--- config.mk ---
export PLATFORM = asap7
export DESIGN_NAME = zbt_arbiter
export DESIGN_NICKNAME = d
export VERILOG_FILES = /design/src/rtl/zbt_arbiter.sv
export SDC_FILE = /design/constraint.sdc
export NUM_CORES = 1
export LEC_CHECK = 0
export BUFFER_PORTS_ARGS = -buffer_cell BUFx2_ASAP7_75t_R
export CORE_MARGIN = 2
export CORE_UTILIZATION = 57
export CORNER = BC
export CTS_BUF_LIST = BUFx4_ASAP7_75t_R BUFx8_ASAP7_75t_R
export CTS_CLUSTER_DIAMETER = 10
export DETAILED_ROUTE_END_ITERATION = 10
export GPL_ROUTABILITY_DRIVEN = 1
export MAX_ROUTING_LAYER = M5
export PLACE_DENSITY = 0.88
export SYNTH_ARGS = -nofsm -noshare
export SYNTH_HDL_FRONTEND = slang
export SYNTH_SLANG_ARGS = --single-unit
--- constraint.sdc ---
# times in ps, capacitances in fF
create_clock -name clk -period 370 [get_ports clk]
set_input_delay 55.5 -clock clk [delete_from_list [all_inputs] [get_ports clk]]
set_output_delay 55.5 -clock clk [all_outputs]
set_load 1 [all_outputs]
--- src/rtl/zbt_arbiter.sv ---
// Shares one ZBT bank between a camera writer and a display reader. Reads win,
// writes get a bounded wait, and only every FRAME_DIV-th camera frame is stored.
module zbt_arbiter #(
  parameter int ADDR_W    = 19,
  parameter int DATA_W    = 36,
  parameter int FRAME_DIV = 4,
  parameter int MAX_WAIT  = 7
) (
  input  logic              clk,
  input  logic              reset,
  input  logic              frame_start,
  input  logic              wr_req,
  input  logic [ADDR_W-1:0] wr_addr,
  input  logic [DATA_W-1:0] wr_data,
  output logic              wr_ready,
  input  logic              rd_req,
  input  logic [ADDR_W-1:0] rd_addr,
  output logic              rd_ack,
  output logic              rd_valid,
  output logic [DATA_W-1:0] rd_data,
  output logic              zbt_cen,
  output logic              zbt_we,
  output logic [ADDR_W-1:0] zbt_addr,
  output logic [DATA_W-1:0] zbt_wdata,
  output logic              zbt_frame_enable,
  input  logic [DATA_W-1:0] zbt_rdata
);

  localparam int CNT_W  = (FRAME_DIV > 1) ? $clog2(FRAME_DIV) : 1;
  localparam int WAIT_W = (MAX_WAIT > 0) ? $clog2(MAX_WAIT + 1) : 1;
  localparam logic [CNT_W-1:0]  CNT_LAST = CNT_W'(FRAME_DIV - 1);
  localparam logic [WAIT_W-1:0] WAIT_MAX = WAIT_W'(MAX_WAIT);

  logic [CNT_W-1:0]  frame_cnt;
  logic              buf_full;
  logic [ADDR_W-1:0] buf_addr;
  logic [DATA_W-1:0] buf_data;
  logic [WAIT_W-1:0] wait_cnt;
  logic [3:0]        tag_pipe;
  logic              cmd_we;
  logic              store_frame;
  logic              force_wr;
  logic              rd_grant;
  logic              wr_grant;
  logic              accept;

  // Arbitration: reads win unless the buffered write has waited its limit.
  always_comb begin
    store_frame = (frame_cnt == {CNT_W{1'b0}});
    force_wr    = buf_full && (wait_cnt == WAIT_MAX);
    rd_grant    = !reset && rd_req && !force_wr;
    wr_grant    = !reset && buf_full && !rd_grant;
    wr_ready    = !reset && (!buf_full || wr_grant);
    accept      = wr_req && wr_ready;
  end

  assign rd_ack   = rd_grant;
  // cen stays high outside reset: the driver's write pipeline must never freeze.
  assign zbt_cen  = !reset;
  assign zbt_we   = cmd_we && !reset;
  assign rd_valid = tag_pipe[3] && !reset;

  // Frame decimation counter.
  always_ff @(posedge clk) begin
    if (reset) begin
      frame_cnt <= {CNT_W{1'b0}};
    end else if (frame_start) begin
      if (frame_cnt == CNT_LAST) begin
        frame_cnt <= {CNT_W{1'b0}};
      end else begin
        frame_cnt <= frame_cnt + CNT_W'(1);
      end
    end else begin
      frame_cnt <= frame_cnt;
    end
  end

  // One-entry write buffer; writes accepted in skipped frames are dropped here.
  always_ff @(posedge clk) begin
    if (reset) begin
      buf_full <= 1'b0;
      buf_addr <= {ADDR_W{1'b0}};
      buf_data <= {DATA_W{1'b0}};
    end else if (accept && store_frame) begin
      buf_full <= 1'b1;
      buf_addr <= wr_addr;
      buf_data <= wr_data;
    end else if (wr_grant) begin
      buf_full <= 1'b0;
    end else begin
      buf_full <= buf_full;
    end
  end

  // Counts reads that beat the buffered write.
  always_ff @(posedge clk) begin
    if (reset || !buf_full || wr_grant) begin
      wait_cnt <= {WAIT_W{1'b0}};
    end else if (rd_grant && (wait_cnt != WAIT_MAX)) begin
      wait_cnt <= wait_cnt + WAIT_W'(1);
    end else begin
      wait_cnt <= wait_cnt;
    end
  end

  // Register the granted command onto the driver interface.
  always_ff @(posedge clk) begin
    if (reset) begin
      cmd_we           <= 1'b0;
      zbt_frame_enable <= 1'b0;
      zbt_addr         <= {ADDR_W{1'b0}};
      zbt_wdata        <= {DATA_W{1'b0}};
    end else if (wr_grant) begin
      cmd_we           <= 1'b1;
      zbt_frame_enable <= 1'b1;
      zbt_addr         <= buf_addr;
      zbt_wdata        <= buf_data;
    end else if (rd_grant) begin
      cmd_we           <= 1'b0;
      zbt_frame_enable <= 1'b0;
      zbt_addr         <= rd_addr;
      zbt_wdata        <= {DATA_W{1'b0}};
    end else begin
      cmd_we           <= 1'b0;
      zbt_frame_enable <= 1'b0;
      zbt_addr         <= {ADDR_W{1'b0}};
      zbt_wdata        <= {DATA_W{1'b0}};
    end
  end

  // Read tags follow the command, driver and capture stages; bit 3 is rd_valid.
  always_ff @(posedge clk) begin
    if (reset) begin
      tag_pipe <= 4'b0000;
      rd_data  <= {DATA_W{1'b0}};
    end else begin
      tag_pipe <= {tag_pipe[2:0], rd_grant};
      if (tag_pipe[2]) begin
        rd_data <= zbt_rdata;
      end else begin
        rd_data <= rd_data;
      end
    end
  end

endmodule
=== Word-level counts from Yosys, hierarchy flattened ===
Cells that the tools add are included.

* Register bits after elaboration: 157
* Bits in latches: 0
* Memory bits (writable): 0
* Bits in read-only memories: 0
* Bits of input ports: 115
* Output and inout port bits: 97
* Word-level logic and storage cells: 43
* Memories kept: 0

* Add/sub/neg operators: 2
* Multipliers: 0
* Divide/modulo/power cells: 0
* $lt $le $gt $ge: 0
* Eq/ne operators: 3
* Shifts and indexed selects: 0
* Muxes and demuxes: 6
* Bitwise operators: 1
* Reductions and logical operators: 21

{| class="wikitable"
|+ Operators with widths
! kind !! count
|-
| 19-bit 2-to-1 mux || 2
|-
| 1-bit logical AND || 11
|-
| 1-bit logical NOT || 4
|-
| 3-bit by 1-bit adder with 3-bit output, second input constant || 1
|-
| 3-bit equality test, second input constant || 1
|-
| 1-bit logical OR || 3
|-
| 1-bit 2-to-1 mux || 3
|-
| 3-bit != test, second input constant || 1
|-
| 2-bit by 1-bit adder with 2-bit output, second input constant || 1
|-
| 2-bit equality test, second input constant || 1
|-
| 2-bit logical NOT || 1
|-
| 2-bit 2-to-1 mux || 1
|-
| 2-bit nonzero test || 1
|-
| 2-bit OR reduction || 1
|-
| 1-bit NOT || 1
|}

=== Depth between registers and ports, before layout ===
Gate-level depths: netlist (run 1).

* Depth after elaboration: 11
* Mapped depth: 6
* Depth with buffers taken out: 4

=== Least setup slack after synthesis (run 1) ===
No wires, ideal clock.

* Path type: in2out
* Start point: input reset
* End point: output wr_ready
* Arrival time: 164.3 ps
* Data required time: 314.5 ps
* Setup slack: 150.2 ps
* Stages on the path: 5
* Buffers on the path: 3
* Path through: BUFx3 INVx1 BUFx2 BUFx2 AND2x2

* Cells in the longest elaborated chain, start to end: 7
* Elaborated cells between the ends (all ways): 8
* Classes of those cells: reduce/logical (8)

{| class="wikitable"
|+ RTL lines
! element !! line !! source
|-
| from (decl) || 10 || <nowiki>input logic reset,</nowiki>
|-
| 1-bit logical NOT * || -- ||
|-
| named net zbt_cen || 21 || <nowiki>output logic zbt_cen,</nowiki>
|-
| 1-bit logical AND (2 in series) || 51 || <nowiki>rd_grant = !reset && rd_req && !force_wr;</nowiki>
|-
| 1-bit logical NOT || 52 || <nowiki>wr_grant = !reset && buf_full && !rd_grant;</nowiki>
|-
| 1-bit logical AND || 52 ||
|-
| 1-bit logical OR || 53 || <nowiki>wr_ready = !reset && (!buf_full || wr_grant);</nowiki>
|-
| 1-bit logical AND * || 53 ||
|-
| to (decl) || 15 || <nowiki>output logic wr_ready,</nowiki>
|}

Mark *: on every way through the listed nets, which the timed path passes. The rest lies on a longest branch.

=== Worst setup path in the final report (run 1) ===
* Start point: register wait_cnt[0]
* End point: output rd_ack

* Cells in the longest elaborated chain, start to end: 4

{| class="wikitable"
|+ RTL lines
! element !! line !! source
|-
| from (decl) || 38 || <nowiki>logic [WAIT_W-1:0] wait_cnt;</nowiki>
|-
| from (signal assigned) || 98 || <nowiki>wait_cnt <= {WAIT_W{1'b0}};</nowiki>
|-
| from (signal assigned) || 100 || <nowiki>wait_cnt <= wait_cnt + WAIT_W'(1);</nowiki>
|-
| from (signal assigned) || 102 || <nowiki>wait_cnt <= wait_cnt;</nowiki>
|-
| 3-bit equality test || 50 || <nowiki>force_wr = buf_full && (wait_cnt == WAIT_MAX);</nowiki>
|-
| 1-bit logical AND || 50 ||
|-
| 1-bit logical NOT || 51 ||
|-
| 1-bit logical AND || 51 ||
|-
| to (decl) || 18 || <nowiki>output logic rd_ack,</nowiki>
|}

No other way between the ends.

==> results.txt, run 1 <==
- Run status: completed
- Setup violations remaining at the end of the flow were counted as 0.
* Clock sinks: 157
- Cells fill 71.5% of the core in the end.
- For the pin with the worst max-slew slack, the measured transition is approximately 170 ps.
* Clock buffers created by TritonCTS: 17
* CP startpoint kind: register
- Compared with the post-synthesis result, the final layout area differs by 22.6%.
* Routed via count: ~6200
* M2 Usage GRT: between 15 and 20%
- In this run the most used layer during global routing was M2.
- Routed length on M2: 654 um
- Worst Setup Path Type: register to primary output
- In the synthesized netlist, the number of instances is 623.
- Worst slew slack as a fraction of its limit: between 40 and 50%
- For this design the static power due to leakage is 60.0 nW.
- TritonCTS built the clock tree.
- Setup repair after global routing left no endpoint under its margin.
* Initial DRT Pass Iterations: 4
* DIE WIDTH: around 16 um
- Cts-stage hold buffer count: 0
* Power consumption: 1.38 mW
* Initial drt markers: about 210
- Top Ports: 212
- The count of nets left with antenna violations once routing finished came out at 0.
* Area enclosed by the die boundary: between 200 and 300 um^2
- The sequential cells in the finished layout cover a total of 45.8 um^2.
* Final Hold Slack: just under 9 ps
- The floorplan step defined a core boundary enclosing roughly 140 um^2.
* Area share of the leading cell type in the synthesized netlist: about 55%
* Residual DRC count: 0
- Sequential elements use between 50% and 60% of the synthesized area.
- Total global routing overflow: 0
- Summed over all layers, the routed wires come to between 1.5 and 2 mm.
- Post-synth cell types: 23
- Placed wire-length estimate after detailed placement: 1.45 mm
* Fraction of layout cells with a size suffix above 1: between 40% and 50%
* Global routing M3 resource utilization: between 15 and 20%
* Initial cell density of the core: between 50% and 60%
* Achievable Freq: 3970 MHz
- The hold violation total from the final report came to 0.
- After detailed routing, the average wire length per cell comes to 2.12 um.
* Count of placed standard cells including taps: between 800 and 900
- 0 antenna diodes ended up in the layout.
- Via-to-Cell Ratio: ~6.8
- Buffers placed on the I/O ports in this run total between 200 and 250.
* Total length of routed M3 wires: a little over 800 um
- Overall global routing resource usage: between 10% and 20%
* Synthesis warning total: 1
* Register clock-pin slew on the reported worst setup and hold paths: 13 ps
- In the detailed route, the total length drawn on M4 is about 320 um.
- Subtracting the final worst setup slack from the clock period gives 252 ps.
* Later-pin clock latency in the skew report: between 50 and 60 ps
* Fraction of M4 tracks used by global routing: 6.16%
- By area the synthesized netlist is led by DFFHQNx1_ASAP7_75t_R (55%), OA211x2_ASAP7_75t_R (13%), INVx1_ASAP7_75t_R (8.0%), AO21x1_ASAP7_75t_R (5.8%), AND3x1_ASAP7_75t_R (4.0%).
- The final layout contains ~900 nets.
* Final instance count without filler cells: between 900 and 1000
- Root Buffer: BUFx4_ASAP7_75t_R
- For the final database, setup skew stands at between 3 and 4 ps.
- For this design the ratio of total power to cell area is 13500 mW/mm^2.
- FF+latch count, synth: between 150 and 200
- Biggest area consumer among synthesized cells: DFFHQNx1_ASAP7_75t_R
- Setup TNS: 0 ps
- The first global-routing pass estimated roughly 3 mm of wire.
* Avg Inst Size Synth: around 0.13 um^2
- Clock tree buffer depth: 2
- Max VDD drop: between 0.004 and 0.005 V
- Maximum number of pins on one net before global-route repair: just over 90
- Synthesis produced a netlist with a net count of between 700 and 800.
* Max Cap Violations: 0
- Worst path required time: 315 ps
- The worst hold path belongs to the class input port to register.
- The worst setup path is captured at a primary output.
- Buffer count from post-CTS setup fixing: 0
* Final Cycle Share: between 60% and 70%
- Site row count: 44
- Routability-driven placement congestion ratio: about 0.66
* Multi-input gate area in the final layout: 27.0 um^2
- Mapped Area: ~83 um^2
* Data arrival time of the worst path: between 150 and 200 ps
* # H-tree levels: 4
- The number of global-route vias before repair is 5837.
- Fillers: between 600 and 700
- The die is 16.1 um tall.
- Critical-path maximum fanout: 20
- Number of cells upsized or downsized after cts: 0
- The number of max-slew violations in the final report was 0.
[synthesized netlist by cell type]
cell type / number
DFFHQNx1_ASAP7_75t_R: 157
INVx1_ASAP7_75t_R: 153
OA211x2_ASAP7_75t_R: 91
AO21x1_ASAP7_75t_R: 55
BUFx2_ASAP7_75t_R: 40
AND3x1_ASAP7_75t_R: 38
NAND2x1_ASAP7_75t_R: 38
AO32x1_ASAP7_75t_R: 19
BUFx3_ASAP7_75t_R: 6
NOR2x1_ASAP7_75t_R: 6
BUFx6f_ASAP7_75t_R: 4
AND2x2_ASAP7_75t_R: 2
AND4x1_ASAP7_75t_R: 2
AOI211x1_ASAP7_75t_R: 2
OR3x1_ASAP7_75t_R: 2
AOI21x1_ASAP7_75t_R: 1
NOR3x2_ASAP7_75t_R: 1
OA21x2_ASAP7_75t_R: 1
OA31x2_ASAP7_75t_R: 1
OAI21x1_ASAP7_75t_R: 1
OR4x1_ASAP7_75t_R: 1
XNOR2x2_ASAP7_75t_R: 1
XOR2x2_ASAP7_75t_R: 1
[path summary, 6_finish.rpt]
path | slack (ps) | endpoint | cells after the start | startpoint
min reg2reg | 32 | tag_pipe[1] | 1 | tag_pipe[0]
max | 118 | rd_ack | 4 | wait_cnt[0]
max reg2reg | 121 | buf_data[7] | 5 | wait_cnt[0]
min | 9 | zbt_addr[12] | 2 | rd_addr[12]
[sequential cells by signal, indices dropped and copies added, names as in the netlist]
register and flops:
frame_cnt 2, buf_data 36, rd_data 36, buf_addr 19, wait_cnt 3, zbt_addr 19
zbt_wdata 36, tag_pipe 4, cmd_we 1, buf_full 1
[area by class of cell]
cell class	instances	share of cell area (%)
clock inverter	2	0.142
clock buffer	26	3.88
multi-input combinational	263	26.4
inverter	153	6.55
timing repair buffer	218	15.8
tap	88	2.51
sequential	157	44.7
[critical path, stage by stage (launching register included)]
cell and delay, ps:
DFFHQNx1_ASAP7_75t_R 52, NOR3x2_ASAP7_75t_R 19, AOI211x1_ASAP7_75t_R 18, BUFx3_ASAP7_75t_R 26, BUFx2_ASAP7_75t_R 20
[logic make-up after synthesis]
kind of cell / share of synthesized area, %
and+or+nand+nor: 9.73
DFF: 54.8
xor gates and xnor gates: 0.384
AOI/OAI and AO/OA: 22.2
buffers and inverters: 12.8
[report_power, final]
group / leakage (nW) / total [mW] / switching (mW) / internal [mW]
Combinational: 30.9 / 0.187 / 0.0845 / 0.102
Clock: 3.45 / 0.486 / 0.213 / 0.273
Sequential: 25.6 / 0.709 / 0.0158 / 0.693
[cells in the final DEF, fill, tap and decap left out, drive strengths merged]
master  synthesis  routed
AND2            2       2
AND3           38      38
AND4            2       2
AO21           55      55
AO32           19      19
AOI21           1       1
AOI211          2       2
BUF            50     244
DFFHQN        157     157
INV           153     155
NAND2          38      38
NOR2            6       6
NOR3            1       1
OA21            1       1
OA211          91      91
OA31            1       1
OAI21           1       1
OR3             2       2
OR4             1       1
XNOR2           1       1
XOR2            1       1
[stage by stage]
step / instance area [um^2] / setup slack, ps
after floorplan: 83.5 / 150
after CTS: 102 / 118
after detailed placement: 98.2 / 112
after global routing: 102 / 109
final: 102 / 118
after global placement: 98.2 / 117
[metal layers]
metal / part of all wire (%) / vias to the layer above
M1: - / 2396
M4: 16 / 119
M7: 0 / -
M6: 0 / 0
M2: 34 / 3085
M3: 42 / 550
M5: 7.4 / 0
(Power assumes the default switching activity.)
==> run 2: changes to the inputs <==
--- a/config.mk
+++ b/config.mk
@@ -7,14 +7,14 @@
 export LEC_CHECK = 0
 export BUFFER_PORTS_ARGS = -buffer_cell BUFx2_ASAP7_75t_R
 export CORE_MARGIN = 2
-export CORE_UTILIZATION = 57
+export CORE_UTILIZATION = 48
 export CORNER = BC
 export CTS_BUF_LIST = BUFx4_ASAP7_75t_R BUFx8_ASAP7_75t_R
 export CTS_CLUSTER_DIAMETER = 10
 export DETAILED_ROUTE_END_ITERATION = 10
 export GPL_ROUTABILITY_DRIVEN = 1
 export MAX_ROUTING_LAYER = M5
-export PLACE_DENSITY = 0.88
+export PLACE_DENSITY = 0.79
 export SYNTH_ARGS = -nofsm -noshare
 export SYNTH_HDL_FRONTEND = slang
 export SYNTH_SLANG_ARGS = --single-unit
==> constraint.sdc (replaced) <==
# times in ps, capacitances in fF
create_clock -name clk -period 210 [get_ports clk]
set_input_delay 31.5 -clock clk [delete_from_list [all_inputs] [get_ports clk]]
set_output_delay 31.5 -clock clk [all_outputs]
set_load 1 [all_outputs]
==> results.txt, run 2 (synthesis gave the netlist of run 1 again) <==
- Reg2reg start: wait_cnt[0]
* Register clock-pin slew on the reported worst setup and hold paths: 14 ps (about the same)
- The violation count after the first detailed-route iteration came to 234 (+12%).
- List of cells traversed by the critical path: NOR3x2 -> OR3x1 -> AND2x2 -> BUFx3
- CTS tree: done
* Max incr delay on CP: 47 ps (-4 ps)
- The routability congestion estimate from global placement came to 0.612 (-6.6%).
- Site row count: 48 (+9.1%)
- Logic gate share of total power: 15.9% (+2.4 points)
- Clock buffers created by TritonCTS: 17 (unchanged)
* Residual DRC count: 0 (unchanged)
- Derived from the worst setup path, the maximum achievable clock frequency is 4910 MHz.
* Setup repair after global routing missed its margin: yes
- Port Buf Inserts: 211 (unchanged)
- The starting utilization of the core area is 49.1% (-9.3 points).
* Net Sw Power: 0.617 mW (+97%)
- Number of hold violations in the final report: 0 (unchanged)
* Worst path required time: 179 ps (-136 ps)
- DIE WIDTH: 17.2 um (+6.7%)
- Commonest cells after routing, fill and taps aside: BUFx2_ASAP7_75t_R (344), DFFHQNx1_ASAP7_75t_R (155), INVx1_ASAP7_75t_R (152)
- The worst path in the final design needs a cycle of between 200 and 250 ps, including I/O delays and setup.
* Int Power: 1.89 mW (+77%)
- Switching Fraction: 24.6% (+1.9 points)
- The number of nets with antenna violations after detailed routing is 0 (unchanged).
- The wire length after detailed routing came to 2.18 mm (+13%).
- Slew @ Worst Pin: 112 ps (-56.4 ps)
- The total of fill cells in the finished design came to 769 (+11%).
* Final Cycle Share: about 97%
- # H-tree levels: 4 (unchanged)
- The share of post-route cells with drive strength above 1 is 51.5% (+9.2 points).
* Hold Path Sink: rd_data[0]
- The die area came to 295 um^2 (+14%).
- Leak: 67.6 nW (+13%)
* Placed wire-length estimate after detailed placement: 1.48 mm (+2.3%)
- Registers with the most flip-flops: buf_data x36, rd_data x36, zbt_wdata x36
- The count of endpoints failing setup in the final report was 0 (unchanged).
* Root Buffer: BUFx4_ASAP7_75t_R
- The register cell area after layout is 45.8 um^2 (about the same).
- P per Cell Area: 22000 mW/mm^2 (+63%)
- The vias per cell is 6.34 (-6.5%).
* Worst Setup Path Type: register to primary output
* Later-pin clock latency in the skew report: 58 ps (about the same)
- Clock skew after layout: 3.64 ps (-0.0923 ps)
- Top Ports: 212 (unchanged)
* Ant. Diodes: 0 (unchanged)
* Number of nets in the finished design: 1075 (+16%)
* Run status: completed
- The global-route wire length before repair is 3.35 mm (+13%).
- Fraction of power consumed by the clock network: 34.5% (-0.7 points)
- Max VDD drop: 0.00681 V (+58%)
- Maximum number of pins on one net before global-route repair: 74 (-19%)
- The number of vias after detailed routing came to 6779 (+10%).
- Power consumption: 2.51 mW (+82%)
- Reg2Reg Setup Slack: 16 ps (-106 ps)
- The instance count along the most critical hold path came to 3 (+1).
- For this design, the slowest cell found on the critical path is DFFHQNx1_ASAP7_75t_R.
* Overall global routing resource usage: 11.4% (-0.17 points)
* Critical R2R Capture: buf_addr[0]
- Worst min-delay path category: input port to register
- Chip Height: 17.2 um (+6.7%)
- The largest fanout of any net on the critical path is 4 (-80%).
- Most common library cell in the layout ignoring fill and taps: BUFx2_ASAP7_75t_R
- Clock sinks: 157 (unchanged)
- The worst hold path begins at zbt_rdata[0].
- The share of total power in sequential cells is 49.6% (-1.7 points).
- Via count of the first global-routing pass: 6429 (+10%)
- Max Cap Violations: 0 (unchanged)
- The number of max-slew violations in the final report was 0 (unchanged).
- The final global-route overflow total is 0 (unchanged).
- Initial DRT Pass Iterations: 4 (unchanged)
- CP startpoint kind: register
* Category of the worst setup path capture point: primary output
* Routed wire length per instance: 2.04 um (-4.0%)
- The normalized max-slew margin is 65.0% (+18 points).
* Data arrival time of the worst path: 172 ps (-24 ps)
- The number of cells traversed by the worst register-to-register path came to 5 (unchanged).
- Post-Route Utilization: 67.1% (-4.5 points)
* Clock tree buffer depth: 2 (unchanged)
* Placeable Area: 170 um^2 (+19%)
- Layout overhead on the synthesized area: 36.6%
- The area of the multi-input gates came to 27.0 um^2 (unchanged).
## run 2: cell types whose count changed in the layout (fill, tap and decap cells not counted), sizes merged
cell,before,now
BUF,244,389
INV,155,164
## run 2: power groups by stage
stage | sequential (mW) | clock [mW] | combinational, mW
finish | 1.25 | 0.866 | 0.400
floorplan | 1.28 | 0 | 0.248
detailed placement | 1.28 | 0 | 0.338
CTS | 1.25 | 0.876 | 0.396
global placement | 1.28 | 0 | 0.334
global route | 1.25 | 0.908 | 0.418
## run 2: per-layer routing
layer  track usage, %  vias to the layer above  wire length (um)
M1                  -                     2700                 -
M2               18.7                     3437               797
M3               16.0                      542               946
M4               5.35                      100               324
M5               3.18                        0               111
M6                  -                        0                 0
M7                  -                        -                 0
## run 2: cell type report
class	instances	share of cell area (%)
inverters	153	5.88
well taps	96	2.45
flip-flops and latches	157	40.2
clock inverters	11	0.716
multi-input cells	263	23.7
repair buffers	368	24.1
clock buffers	21	3.03
## run 2: per-stage QoR
stage	setup TNS [ps]	instances	hold WS [ps]	cell area (um^2)	setup slack, ps
final	0	1069	5.08	114	6.14
after global routing	-2.95	1069	0.157	114	-2.95
after CTS	0	1068	2.69	114	2.74
after detailed placement	0	900	33.5	99.7	11.9
after global placement	0	900	32.8	99.7	14.3
after floorplan	0	623	32.2	83.5	15.1
## run 2: worst max-delay path: cells and delay by family, from the launching register on
| kind | cells | cell delay, ps |
|---|---|---|
| buf+inv | 1 | 13 |
| flops | 1 | 47 |
| simple gates | 3 | 54 |
## run 2: timing repair
item / in CTS / in global routing
endpoints found under the setup margin: 2 / 1
resized for setup: 1 / 1
cloned: 0 / 0
hold endpoints to repair: 114 / 0
pin swaps: 1 / 2
hold buffers: 134 / 0
setup buffers: 3 / 1
## run 2: worst max-delay path by stage
| stage | cells after the start | slack, ps | end | start |
|---|---|---|---|---|
| 3_5_place_dp | 5 | 12 | buf_addr[6] | wait_cnt[1] |
| 4_1_cts | 4 | 3 | wr_ready | wait_cnt[2] |
| 3_3_place_gp | 5 | 14 | buf_addr[5] | wait_cnt[1] |
| 5_1_grt | 4 | -3 | wr_ready | wait_cnt[0] |
| 6_report | 4 | 6 | wr_ready | wait_cnt[0] |
| 2_1_floorplan | 5 | 15 | buf_addr[0] | wait_cnt[0] |
==> run 3: changes to the inputs <==
--- a/config.mk
+++ b/config.mk
@@ -6,6 +6,7 @@
 export NUM_CORES = 1
 export LEC_CHECK = 0
 export BUFFER_PORTS_ARGS = -buffer_cell BUFx2_ASAP7_75t_R
+export CORE_ASPECT_RATIO = 1.2
 export CORE_MARGIN = 2
 export CORE_UTILIZATION = 48
 export CORNER = BC
==> results.txt, run 3 (synthesis gave the netlist of run 1 again) <==
* Final instance area: 114 um^2 (+0.19%)
- Setup repair after global routing could not meet its margin everywhere.
* First-pass GRT wire length: 3.42 mm (+2.2%)
- Final Cycle Share: 98.3% (+1.2 points)
* Initial drt markers: 223 (-4.7%)
* Routed length on M2: 771 um (-3.3%)
- Final number of setup-violating endpoints: 0 (unchanged)
* Setup TNS: 0 ps (unchanged)
* Worst setup timing slack at the placement stage: 8.52 ps (-3.35 ps)
- Most common library cell in the layout ignoring fill and taps: BUFx2_ASAP7_75t_R
- Worst slew slack as a fraction of its limit: 78.4% (+13 points)
* Achievable Freq: 4850 MHz (-1.2%)
- Routed wire length: 2.24 mm (+2.6%)
- Count of final max-slew check failures: 0 (unchanged)
* Worst min-delay path category: input port to register
* Logic gate share of total power: 16.0% (about the same)
- Maximum number of pins on one net before global-route repair: 79 (+6.8%)
- The clock-pin slew on the worst setup and hold paths was 14 ps (about the same).
- The area of the placeable core is 168 um^2 (-1.5%).
- The vias per cell was 6.46 (+1.9%).
- The total of buffers placed on input and output ports came to 211 (unchanged).
* Later-pin clock latency in the skew report: 59 ps (about the same)
* Initial cell density of the core: 49.8% (+0.73 points)
- The share of total power in sequential cells was 49.7% (about the same).
* Clock tree buffer depth: 2 (unchanged)
- Critical-path maximum fanout: 5 (+1)
- The y dimension of the die was 18.4 um (+7.3%).
- The transition time at the pin with the least slew margin is 69.1 ps (-42.9 ps).
- Int Power: 1.89 mW (-0.41%)
* Root Buffer: BUFx4_ASAP7_75t_R
- The arrival time at the worst endpoint was 175 ps (+2 ps).
- Top layer reached by signal wires: M5
- Max Cap Violations: 0 (unchanged)
- Final ANT Viol Nets: 0 (unchanged)
* Number of hold violations in the final report: 0 (unchanged)
* DIE WIDTH: 16.0 um (-6.7%)
- The final total power is 2.51 mW (-0.12%).
- The count of antenna diodes in the layout came to 0 (unchanged).
* # H-tree levels: 4 (unchanged)
- The worst setup path is captured at a primary output.
- Cell area after placement: 100 um^2 (+0.26%)
- Routed wire length per instance: 2.08 um (+2.1%)
* Top Ports: 212 (unchanged)
- Placed wire-length estimate after detailed placement: 1.55 mm (+4.3%)
* Routability-driven placement congestion ratio: 0.650 (+6.2%)
* Number of nets in the finished design: 1072 (-0.28%)
- Worst path setup slack after routing: 3.65 ps (-2.48 ps)
* Layout overhead on the synthesized area: 36.9%
* Final critical-path required period: 206 ps (+2.48 ps)
- The cell row count was 52 (+8.3%).
* Clock buffers created by TritonCTS: 17 (unchanged)
- Commonest cells after routing, fill and taps aside: BUFx2_ASAP7_75t_R (344), DFFHQNx1_ASAP7_75t_R (154), INVx1_ASAP7_75t_R (152)
- Worst Setup Path Type: register to primary output
- The run finished with clean final reports.
- The number of detailed-routing iterations run before antenna repair came to 4 (unchanged).
- Net Sw Power: 0.622 mW (+0.78%)
- Via count of the first global-routing pass: 6733 (+4.7%)
- The peak supply drop came to 0.00684 V (+0.41%).
* Fraction of power consumed by the clock network: 34.3% (-0.2 points)
- Clock sinks: 157 (unchanged)
* Switching Fraction: 24.8% (+0.22 points)
- The die area came to 296 um^2 (+0.15%).
* Overall global routing resource usage: 11.7% (+0.30 points)
- The share of post-route cells with drive strength above 1 is 51.4% (about the same).
- Routed via count: 6940 (+2.4%)
* P per Cell Area: 22000 mW/mm^2 (-0.31%)
- Total global routing overflow: 0 (unchanged)
- Worst path required time: 179 ps (about the same)
- The final routed DRC violation total is 0 (unchanged).
* CP startpoint kind: register
* Routed wire length on M4: 315 um (-2.8%)
- The final standard cell utilization of the core was 68.2% (+1.1 points).
- Registers with the most flip-flops: buf_data x36, rd_data x36, zbt_wdata x36
- Total length of routed M3 wires: 1.02 mm (+7.5%)
- The static leakage is 67.9 nW (+0.38%).
- TritonCTS built the clock tree.
* Clock skew after layout: 3.74 ps (+0.107 ps)
## run 3: cell count changes in the layout (fill, tap and decap cells not counted), moves of 2 or more
cell                before  now
INVx2_ASAP7_75t_R        4    2
INVx3_ASAP7_75t_R        5    8
BUFx6f_ASAP7_75t_R       5   10
BUFx3_ASAP7_75t_R       19   11
## run 3: timing repair
item | in CTS | in global routing
setup buffers | 3 | 0
gates resized for setup | 2 | 1
hold endpoints to repair | 115 | 0
endpoints found under the setup margin | 2 | 1
hold buffers | 134 | 0
pin swaps | 1 | 0
## run 3: final cells by class
class,instances,area (um^2)
repair buffers,365,27.5
clock buffers,21,3.38
clock inverters,11,0.831
well taps,104,3.03
multi-input cells,263,27.0
inverters,153,6.71
flip-flops and latches,157,45.8
fillers,731,53.3
## run 3: power by group through the flow
stage                     clock network, mW  logic, mW  registers [mW]
after floorplan                           0      0.248            1.28
after global placement                    0      0.330            1.28
after detailed placement                  0      0.338            1.28
after CTS                             0.867      0.396            1.25
after global routing                  0.899      0.418            1.25
final                                 0.860      0.402            1.25
## run 3: critical path, stage by stage (launching register included)
cell,delay [ps]
DFFHQNx1_ASAP7_75t_R,48
NOR3x2_ASAP7_75t_R,18
OR3x1_ASAP7_75t_R,23
AND2x2_ASAP7_75t_R,14
BUFx3_ASAP7_75t_R,13
## run 3: path summary, 6_finish.rpt
kind,to,slack (ps),depth (start not counted),startpoint
worst max-delay path,wr_ready,4,4,wait_cnt[2]
worst min-delay path,rd_data[29],4,3,zbt_rdata[29]
worst max register to register,buf_data[32],15,5,wait_cnt[2]
worst min register to register,tag_pipe[1],29,1,tag_pipe[0]
## run 3: metrics by stage
stage / hold WS (ps) / cells
after floorplan: 32.2 / 623
after global placement: 33.0 / 905
after detailed placement: 33.0 / 905
after CTS: 1.12 / 1074
after global routing: 0.143 / 1074
final: 3.56 / 1074
## run 3: layer usage
layer	vias up	GRT usage (%)
M7	-	-
M2	3566	17.6
M6	0	-
M5	0	3.77
M3	568	17.5
M1	2694	-
M4	112	5.30
